**src/rtl/mem_port_arbiter_pkg.sv**
```systemverilog
// mem_port_arbiter_pkg
//   Shared types and defaults for the unified-memory port arbiter.
//   - arb_state_t : 3-bit FSM state encoding
//   - XLEN_DEF    : default address/data width
//   - TIMEOUT_DEF : default MemAck wait limit in cycles
package mem_port_arbiter_pkg;

  localparam int XLEN_DEF    = 32;
  localparam int TIMEOUT_DEF = 15;

  typedef enum logic [2:0] {
    ST_IDLE  = 3'd0,
    ST_DATA  = 3'd1,
    ST_INSTR = 3'd2,
    ST_DRESP = 3'd3,
    ST_IRESP = 3'd4
  } arb_state_t;

endpackage

```
**src/rtl/mem_port_arbiter.sv**
```systemverilog
// mem_port_arbiter
//   Shares one unified memory port between instruction fetch and the MEM
//   stage. Data accesses win over fetches. Each access runs
//   grant (IDLE) -> access (DATA/INSTR, waits for MemAck) -> response
//   (DRESP/IRESP), so the minimum latency is 3 cycles. An access that sees
//   no MemAck for TIMEOUT cycles is abandoned: BusErr is set (sticky) and
//   the target register is loaded with 0.
//
//   state  | meaning
//   IDLE   | no access in flight, evaluate grant (data first)
//   DATA   | load/store on the memory port, waiting for MemAck
//   INSTR  | instruction fetch on the memory port, waiting for MemAck
//   DRESP  | load/store complete, MEM stage released this cycle
//   IRESP  | fetch complete, IF stage released this cycle
//
// Ports
//   clk, rst                    clock, async active-high reset
//   IReqF, IAdrF                fetch request / address
//   DReqM, DWeM, DAdrM, DWdataM data request / write enable / address / data
//   MemReq, MemWe, MemAdr,
//   MemWdata, MemRdata, MemAck  shared memory port
//   InstrF, RdataM              registered fetch / load results
//   StallIF, StallMEM           pipeline stall outputs
//   BusErr                      sticky access timeout flag
module mem_port_arbiter
  import mem_port_arbiter_pkg::*;
#(
  parameter int XLEN    = XLEN_DEF,
  parameter int TIMEOUT = TIMEOUT_DEF
) (
  input  logic            clk,
  input  logic            rst,
  input  logic            IReqF,
  input  logic [XLEN-1:0] IAdrF,
  input  logic            DReqM,
  input  logic            DWeM,
  input  logic [XLEN-1:0] DAdrM,
  input  logic [XLEN-1:0] DWdataM,
  output logic            MemReq,
  output logic            MemWe,
  output logic [XLEN-1:0] MemAdr,
  output logic [XLEN-1:0] MemWdata,
  input  logic [XLEN-1:0] MemRdata,
  input  logic            MemAck,
  output logic [XLEN-1:0] InstrF,
  output logic [XLEN-1:0] RdataM,
  output logic            StallIF,
  output logic            StallMEM,
  output logic            BusErr
);

  localparam int CW = $clog2(TIMEOUT + 1);

  arb_state_t      state, state_n;
  logic [XLEN-1:0] adr_q, wdata_q;
  logic            we_q;
  logic [CW-1:0]   wait_cnt;
  logic            grant_d, grant_i, in_access, done_ok, done_tmo;

  always_ff @(posedge clk or posedge rst) begin
    if (rst) state <= ST_IDLE;
    else     state <= state_n;
  end

  always_comb begin
    state_n   = state;
    grant_d   = 1'b0;
    grant_i   = 1'b0;
    in_access = 1'b0;
    done_ok   = 1'b0;
    done_tmo  = 1'b0;
    case (state)
      ST_IDLE: begin
        if (DReqM) begin
          grant_d = 1'b1;
          state_n = ST_DATA;
        end else if (IReqF) begin
          grant_i = 1'b1;
          state_n = ST_INSTR;
        end
      end
      ST_DATA, ST_INSTR: begin
        in_access = 1'b1;
        // This cycle is the TIMEOUT-th without an ack when the count is one short.
        if (MemAck)                              done_ok  = 1'b1;
        else if (wait_cnt == CW'(TIMEOUT - 1))   done_tmo = 1'b1;
        if (done_ok || done_tmo)
          state_n = (state == ST_DATA) ? ST_DRESP : ST_IRESP;
      end
      ST_DRESP, ST_IRESP: state_n = ST_IDLE;
      default:            state_n = ST_IDLE;
    endcase
  end

  // Port outputs are gated so they read 0 outside an access and during reset.
  assign MemReq   = in_access;
  assign MemWe    = (state == ST_DATA) && we_q;
  assign MemAdr   = in_access ? adr_q   : '0;
  assign MemWdata = in_access ? wdata_q : '0;

  assign StallMEM = DReqM && (state != ST_DRESP);
  assign StallIF  = StallMEM || (IReqF && (state != ST_IRESP));

  always_ff @(posedge clk or posedge rst) begin
    if (rst) begin
      adr_q    <= '0;
      we_q     <= 1'b0;
      wdata_q  <= '0;
      wait_cnt <= '0;
      InstrF   <= '0;
      RdataM   <= '0;
      BusErr   <= 1'b0;
    end else begin
      if (grant_d) begin
        adr_q   <= DAdrM;
        we_q    <= DWeM;
        wdata_q <= DWdataM;
      end else if (grant_i) begin
        adr_q   <= IAdrF;
        we_q    <= 1'b0;
        wdata_q <= '0;
      end

      if (grant_d || grant_i)       wait_cnt <= '0;
      else if (in_access && !MemAck) wait_cnt <= wait_cnt + 1'b1;

      // Stores have no destination register, so RdataM keeps its value.
      if (state == ST_DATA && !we_q) begin
        if (done_ok)       RdataM <= MemRdata;
        else if (done_tmo) RdataM <= '0;
      end

      if (state == ST_INSTR) begin
        if (done_ok)       InstrF <= MemRdata;
        else if (done_tmo) InstrF <= '0;
      end

      if (done_tmo) BusErr <= 1'b1;
    end
  end

endmodule
```
**config.mk**
```make
export PLATFORM = asap7
export DESIGN_NAME = mem_port_arbiter
export DESIGN_NICKNAME = d
export VERILOG_FILES = /design/src/rtl/mem_port_arbiter_pkg.sv /design/src/rtl/mem_port_arbiter.sv
export SDC_FILE = /design/constraint.sdc
export NUM_CORES = 1
export LEC_CHECK = 0
export BUFFER_PORTS_ARGS = -buffer_cell BUFx2_ASAP7_75t_R
export CAP_MARGIN = 5
export CORE_UTILIZATION = 56
export CORNER = WC
export CTS_BUF_LIST = BUFx16f_ASAP7_75t_R
export CTS_CLUSTER_DIAMETER = 15
export DETAILED_ROUTE_END_ITERATION = 7
export GPL_TIMING_DRIVEN = 0
export PLACE_DENSITY = 0.87
export SLEW_MARGIN = 10
export SYNTH_ARGS = -nofsm -noshare
export SYNTH_HDL_FRONTEND = slang
export SYNTH_SLANG_ARGS = --single-unit
```
**constraint.sdc**
```tcl
# times in ps, capacitances in fF
create_clock -name clk -period 1420 [get_ports clk]
set_input_delay 284 -clock clk [delete_from_list [all_inputs] [get_ports clk]]
set_output_delay 284 -clock clk [all_outputs]
set_load 3 [all_outputs]
```
==> results_dict.tcl, run 1 <==
set metrics [dict create \
    dr.pass1.iters 4 \
    wl_per_cell_um 2.012 \
    clock_sinks 137 \
    seq_area_frac_synth 0.5105 \
    run_status "finished, final reports clean" \
    leakagePower_nw 1376 \
    crit_slowest_cell "BUFx2" \
    fin_crit_ps 808.0 \
    die_w_um 15.48 \
    finalClockSkew_ps 8.331 \
    via_per_inst 6.619 \
    power.density_mw_per_mm2 4384 \
    netlist.area_leader.share 0.5105 \
    relSlewSlack 0.7303 \
    synthFlopType "DFFASRHQNx1" \
    cp_top_family "buffers and inverters" \
    rsz0062_at_grt "no" \
    cap_violations 0 \
    fin_cells 1232 \
    grt_max_degree 39 \
    cts_tree "done" \
    yosys.cell_types.count 31 \
    h-tree-depth 4 \
    grt_pass1_vias 7677 \
    core_region_area_sq_um 177.9 \
    yosys.area.top_type "DFFASRHQNx1" \
    fin_tns_setup_ps 0 \
    hpwl_mm 1.893 \
    max_stage_delay_ps 54 \
    dp.cells 1200 \
    syn_area_per_cell_sq_um 0.1462 \
    drtIter0Drc 248 \
    hold_ws_ps 85.44 \
    drive_above_1_share 0.4171 \
    clk_pin_slew_ps 16 \
    io_buffers 266 \
    drtAntennaViolNets 0 \
    period_share 0.5690 \
    hold_viol 0 \
    synth.cell_area_sq_um 101.7 \
    grt.overflow.total 0 \
    synthArstFlopShare 1.000 \
    startpoint "DReqM" \
    cp_common_cell "BUFx2" \
    drc 0 \
    worstSetupEndpointType "output pin" \
    worst_slew_pin_slew_ps 86.31 \
    ys_ff_latch 137 \
    worstSkewPairLatency_ps 83 \
    antennaDiodeCount 0 \
    r2r-start "state[0]" \
    areaGrowthSynthToFinish_pct 36.00 \
    cts_resized 0 \
    required_ps 1136 \
    die_y_um 15.48 \
    cp.arrival_ps 524 \
    clock_path_buffers 2 \
    die-area_sq_um 239.5 \
    start_util 0.5718 \
    min-delay-start "adr_q[1]" \
    critPathMaxFanout 10 \
    cts_root_buffer "BUFx16f" \
    wl_mm 2.479 \
    num_vias 8155 \
    grt_pass1_wl_mm 3.882 \
    pin_count 267 \
    slew_viol_final 0 \
    hp-class "reg2reg" \
    setup_viol 0 \
    yosys-top-cells-count "DFFASRHQNx1 (137), BUFx2 (120), INVx1 (105), AO32x1 (97)" \
    postCtsHoldBufs 0 \
    fmax_mhz 1238 \
    row_count 49 \
    critPathBufInv 4 \
    start_kind "input pin" \
    numCtsBuffers 17 \
    synthTopCellsByArea "DFFASRHQNx1 (51%), AO32x1 (11%), BUFx2 (8.6%), AOI22x1 (4.6%), INVx1 (4.5%)" \
    post-synth-top-count-cell "DFFASRHQNx1" \
    cts_setup_buffers 0 \
    syn_inst 696 \
    vdd_drop_max_mv 1.621 \
    crit_path_cell_trace "BUFx2 > BUFx2 > BUFx2 > AO21x1 > OA21x2 > BUFx2" \
    nets 1255 \
    critical_path_class "in2out" \
    grt_usage 0.1254 \
    yosys_warnings 1 \
    place_congestion 0.5796 \
]
## cell families (layout without fill, tap and decap cells)
family / count (synthesis) / in the layout / share of synthesized area
buffers and inverters: 261 / 563 / 0.1704
DFF: 137 / 137 / 0.5105
and+or+nand+nor: 124 / 124 / 0.1089
AOI/OAI and AO/OA: 169 / 169 / 0.2034
other: 1 / 137 / 0.0004300
xor gates and xnor gates: 4 / 4 / 0.006306
## power breakdown
group	internal, mW	total [mW]	switching, mW
logic	0.149	0.332	0.182
registers	0.145	0.165	0.0188
clock network	0.0677	0.110	0.0422
## layout by cell type, fill, tap and decap left out, types with 2 or more instances in the layout
| master | instances |
|---|---|
| NOR2x1 | 36 |
| BUFx3 | 23 |
| XNOR2x2 | 3 |
| OR4x1 | 2 |
| BUFx4f | 3 |
| BUFx16f | 21 |
| AND3x1 | 36 |
| TIEHIx1 | 137 |
| INVx2 | 5 |
| BUFx6f | 5 |
| AND2x2 | 4 |
| CKINVDCx5p33 | 2 |
| INVx4 | 5 |
| BUFx12f | 3 |
| OR3x1 | 3 |
| BUFx2 | 386 |
| AND4x1 | 3 |
| DFFASRHQNx1 | 137 |
| AO32x1 | 97 |
| AOI21x1 | 32 |
| AO21x1 | 3 |
| AOI22x1 | 32 |
| NAND2x1 | 36 |
| INVx1 | 105 |
| INVx3 | 3 |
## layer usage
metal | GRT usage | routed length (um) | up-vias
M1 | - | - | 3001
M2 | 0.2588 | 766 | 4228
M3 | 0.2484 | 1210 | 746
M4 | 0.05967 | 332 | 180
M5 | 0.05252 | 169 | 0
M6 | 0 | 0 | 0
M7 | 0 | 0 | -
## path summary, 6_finish.rpt
path	endpoint	slack (ps)	cells past startpoint
max	StallIF	612	6
min	adr_q[1]	85	1
max reg2reg	RdataM[31]	986	6
min reg2reg	adr_q[1]	85	1
max in group asynchronous	wdata_q[28]	1088	4
min in group asynchronous	adr_q[9]	208	2
## cell type report
class                           count  area [sq um]
Clock buffer                       17         5.453
Timing Repair Buffer              270         20.67
Sequential cell                   137         51.93
Buffer                            154         12.63
Inverter                          107         4.753
Multi-Input combinational cell    297         32.41
Tap cell                           98         2.858
Fill cell                         859         39.54
Tie cell                          137         5.992
Clock inverter                     15         1.648
## flip-flops by register name, summed over array words and instances (netlist names)
name	count
BusErr	1
InstrF	32
RdataM	32
adr_q	32
state	3
wait_cnt	4
wdata_q	32
we_q	1
## through the flow
step / worst slack (ps) / total power, mW / utilization / area [sq um]
5_1_grt: 605.7 / 0.6266 / 0.7777 / 138.4
3_5_place_dp: 612.8 / 0.4965 / 0.7378 / 131.2
6_report: 612.0 / 0.6065 / 0.7777 / 138.4
2_1_floorplan: 483.4 / 0.4112 / - / 107.7
4_1_cts: 611.9 / 0.6078 / 0.7777 / 138.4
3_3_place_gp: 273.6 / 0.4925 / 0.7304 / 129.9
(Power assumes the default switching activity.)
==> inputs of run 2 (changes only) <==
Settings changed: CORE_UTILIZATION 56 to 52, PLACE_DENSITY 0.87 to 0.82.
Clock period 1420 ps to 840 ps, I/O delays scaled along.
==> run 2 against run 1 <==
Against the previous run:
- highest routed layer unchanged
- setup slack lost 410 ps
- non-clock buffer count unchanged
- cell count is 0.32% higher
- routed wire length shrank 2.5%
- clock power grew 70%
==> results_dict.tcl, run 2 (synthesized netlist as in run 1, its figures left out) <==
set metrics [dict create \
    worst_slew_pin_slew_ps 107.6 \
    grt_usage 0.1146 \
    critPathMaxFanout 10 \
    mostFrequentLayoutCell "BUFx2" \
    grt.overflow.total 0 \
    slew_viol_final 0 \
    required_ps 672 \
    drc 0 \
    clk_pin_slew_ps 18 \
    relSlewSlack 0.6639 \
    start_util 0.5302 \
    hold_ws_ps 85.66 \
    clock_path_buffers 2 \
    dp.cells 1204 \
    hp-class "reg2reg" \
    power.density_mw_per_mm2 7378 \
    run_status "finished, final reports clean" \
    setup_viol 0 \
    wl_per_cell_um 1.956 \
    final_cell_mix "BUFx2 (386), DFFASRHQNx1 (137), TIEHIx1 (137)" \
    cts_root_buffer "BUFx16f" \
    drtAntennaViolNets 0 \
    num_vias 8114 \
    die-area_sq_um 255.6 \
    via_per_inst 6.565 \
    cts_setup_buffers 0 \
    antennaDiodeCount 0 \
    row_count 51 \
    drtIter0Drc 304 \
    hpwl_mm 1.877 \
    fin_cells 1236 \
    drive_above_1_share 0.4162 \
    cp.arrival_ps 473 \
    clock_sinks 137 \
    areaGrowthSynthToFinish_pct 36.09 \
    h-tree-depth 4 \
    fin_crit_ps 640.7 \
    total_power_mw 1.021 \
    core_region_area_sq_um 191.8 \
    m2_length_um 804 \
    worstSetupEndpointType "output pin" \
    route.m4.wl_um 331 \
    leakagePower_nw 1376 \
    die_y_um 15.99 \
    nets 1255 \
    postCtsHoldBufs 0 \
    grt_pass1_vias 7496 \
    cts_resized 0 \
    vdd_drop_max_mv 2.351 \
    cts_tree "done" \
    numCtsBuffers 17 \
    pin_count 267 \
    finalClockSkew_ps 12.84 \
    place_congestion 0.5605 \
    critical_path_class "reg2out" \
    wl_mm 2.417 \
    worstSkewPairLatency_ps 85 \
    cap_violations 0 \
    grt_max_degree 35 \
    fin_tns_setup_ps 0 \
    io_buffers 266 \
    grt_pass1_wl_mm 3.838 \
    period_share 0.7628 \
    fmax_mhz 1561 \
    start_kind "flip-flop" \
    dr_wl_m3_mm 1.147 \
    hold_viol 0 \
    rsz0062_at_grt "no" \
    die_w_um 15.99 \
    dr.pass1.iters 4 \
]
## run 2: cell type report
cell class | count | area (sq um)
sequential | 137 | 51.93
clock inverter | 15 | 1.677
inverter | 107 | 4.753
tap | 102 | 2.974
clock buffer | 17 | 5.453
tie | 137 | 5.992
buffer | 154 | 12.63
timing repair buffer | 270 | 20.62
multi-input combinational | 297 | 32.41
fill | 1015 | 53.41
## run 2: where the power goes
part / internal [mW] / total [mW] / switching (mW)
sequential: 0.246 / 0.277 / 0.0312
combinational: 0.252 / 0.557 / 0.305
clock: 0.115 / 0.187 / 0.0720
total: 0.612 / 1.02 / 0.408
## run 2: path summary, 6_finish.rpt
kind	cells past startpoint	slack, ps	to	startpoint
setup / recovery	5	199	MemAdr[1]	state[0]
min in group asynchronous	2	107	adr_q[3]	rst
hold / removal	1	86	adr_q[18]	adr_q[18]
setup reg to reg	6	410	RdataM[31]	state[0]
hold reg to reg	1	86	adr_q[18]	adr_q[18]
max in group asynchronous	4	582	RdataM[30]	rst
## run 2: through the flow
step             util  area, sq um  setup WS [ps]
6_report       0.7216        138.4          199.3
5_1_grt        0.7216        138.4          183.3
4_1_cts        0.7216        138.4          199.9
3_5_place_dp   0.6845        131.3          264.7
3_3_place_gp   0.6778        130.0         -186.7
2_1_floorplan       -        107.7          19.39
## run 2: routing by layer
metal,part of all wire,global-route usage
M2,0.33,0.2523
M3,0.47,0.2187
M4,0.14,0.05247
M5,0.055,0.04332
M6,0,0
M7,0,0
## run 2: critical path, cell delays in order (launching register included)
cell and delay (ps):
DFFASRHQNx1 116, XOR2x2 81, NAND2x2 54, BUFx3 65, NOR2x1 26, BUFx2 41
==> inputs of run 3 (changes only) <==
Settings changed: CORE_UTILIZATION 52 to 47, PLACE_DENSITY 0.82 to 0.78.
Clock period 840 ps to 520 ps, I/O delays scaled along.
==> run 3 against run 2 <==
Against the previous run:
- combinational power grew 74%
- sequential cell count is the same
- core utilization fell by 6.2 points
- worst hold slack lost 35 ps
- die area increased by 9.3%
- setup slack worse by 190 ps
- power up 69%
- clock power up 66%
- first-iteration DRC count decreased by 6.3%
- global-route usage decreased by 0.69 points
- critical path depth grew 1
- routed wire length is 2.1% higher
- largest cell class unchanged
==> results_dict.tcl, run 3 (synthesized netlist as in run 1, its figures left out) <==
set metrics [dict create \
    run_status "finished, final reports clean" \
    start_kind "flip-flop" \
    final_cell_mix "BUFx2 (356), DFFASRHQNx1 (137), TIEHIx1 (137)" \
    drtAntennaViolNets 0 \
    drtIter0Drc 285 \
    finalClockSkew_ps 6.307 \
    pin_count 267 \
    numCtsBuffers 17 \
    cts_root_buffer "BUFx16f" \
    nets 1261 \
    row_count 54 \
    grtUsagem2 0.2455 \
    num_vias 8093 \
    critPathMaxFanout 10 \
    cap_violations 0 \
    dr.pass1.iters 4 \
    die_y_um 16.71 \
    drc 0 \
    rsz0062_at_grt "yes" \
    die-area_sq_um 279.3 \
    core_region_area_sq_um 213.4 \
    globalRoutem4Util 0.05068 \
    slew_viol_final 0 \
    via_per_inst 6.485 \
    clock_sinks 137 \
    dp.cells 1208 \
    wl_mm 2.468 \
    worstSetupEndpointType "output pin" \
    grt_busiest_layer "M2" \
    fin_cells 1248 \
    mostFrequentLayoutCell "BUFx2" \
    period_share 0.9813 \
    grt.overflow.total 0 \
    critical_path_class "reg2out" \
    clk_pin_slew_ps 17 \
    setup_viol 0 \
    grt_pass1_vias 7636 \
    power.density_mw_per_mm2 12270 \
    fin_util 0.6600 \
    wl_per_cell_um 1.978 \
    hpwl_mm 1.842 \
    antennaDiodeCount 0 \
    h-tree-depth 4 \
    io_buffers 266 \
    hold_viol 0 \
    m3_usage 0.1961 \
    worstSkewPairLatency_ps 80 \
    grt_usage 0.1077 \
    fin_crit_ps 510.3 \
    areaGrowthSynthToFinish_pct 38.43 \
    place_congestion 0.5581 \
    relSlewSlack 0.5871 \
    vdd_drop_max_mv 3.687 \
    required_ps 416 \
    hp-class "in2async" \
    worst_slew_pin_slew_ps 132.1 \
    grt_max_degree 50 \
    fmax_mhz 1960 \
    drive_above_1_share 0.4263 \
    clock_path_buffers 2 \
    cp.arrival_ps 406 \
    grt_pass1_wl_mm 3.902 \
    leakagePower_nw 1429 \
    die_w_um 16.71 \
    cts_tree "done" \
    start_util 0.4768 \
]
-- run 3: metrics by stage --
step / worst slack, ps / hold slack [ps] / area (sq um) / TNS, ps / total power, mW
after global placement: -28.77 / 85.28 / 130.2 / -3080 / 1.345
after floorplan: 96.01 / 83.05 / 107.7 / 0 / 1.120
after CTS: -10.65 / 53.17 / 140.4 / -279.6 / 1.722
final: 9.713 / 50.31 / 140.8 / 0 / 1.727
after detailed placement: 33.46 / 86.02 / 131.2 / 0 / 1.352
after global routing: -3.992 / 52.66 / 140.8 / -44.93 / 1.791
-- run 3: cell type report --
class | count | area [sq um]
Fill cell | 1140 | 72.55
Clock inverter | 15 | 2.070
Tap cell | 108 | 3.149
Sequential cell | 137 | 51.93
Clock buffer | 17 | 5.453
Inverter | 107 | 4.782
Buffer | 153 | 12.68
Multi-Input combinational cell | 297 | 32.76
Tie cell | 137 | 5.992
Timing Repair Buffer | 277 | 21.99
-- run 3: metal layers --
metal	wire length [um]	share of wire
M7	0	0
M6	0	0
M5	140	0.057
M4	362	0.15
M3	1101	0.45
M2	863	0.35
-- run 3: worst paths after layout --
check	start	end	slack, ps	depth (start not counted)
max in group asynchronous	rst	wdata_q[28]	337	3
min reg2reg	adr_q[16]	adr_q[16]	86	1
max reg2reg	state[0]	RdataM[10]	79	7
max	state[2]	StallIF	10	6
min in group clk	IAdrF[15]	adr_q[15]	59	3
min	rst	RdataM[22]	50	2
-- run 3: where the power goes --
part | total [mW] | internal (mW) | switching [mW]
registers | 0.449 | 0.397 | 0.0517
logic | 0.967 | 0.458 | 0.508
clock network | 0.311 | 0.188 | 0.123
total | 1.73 | 1.04 | 0.683
-- run 3: critical path: stages (launching register included) --
cell and delay [ps]:
DFFASRHQNx1 92, BUFx4f 45, BUFx3 44, OR3x1 47, AO21x1 31, OA21x2 27
BUFx2 37
-- run 3: timing repair --
action / CTS / global route
gates cloned: 3 / 0
gates resized for setup: 52 / 11
setup endpoints to repair: 61 / 64
hold buffers: 0 / 0
setup buffers: 6 / 0
pin swaps: 2 / 2
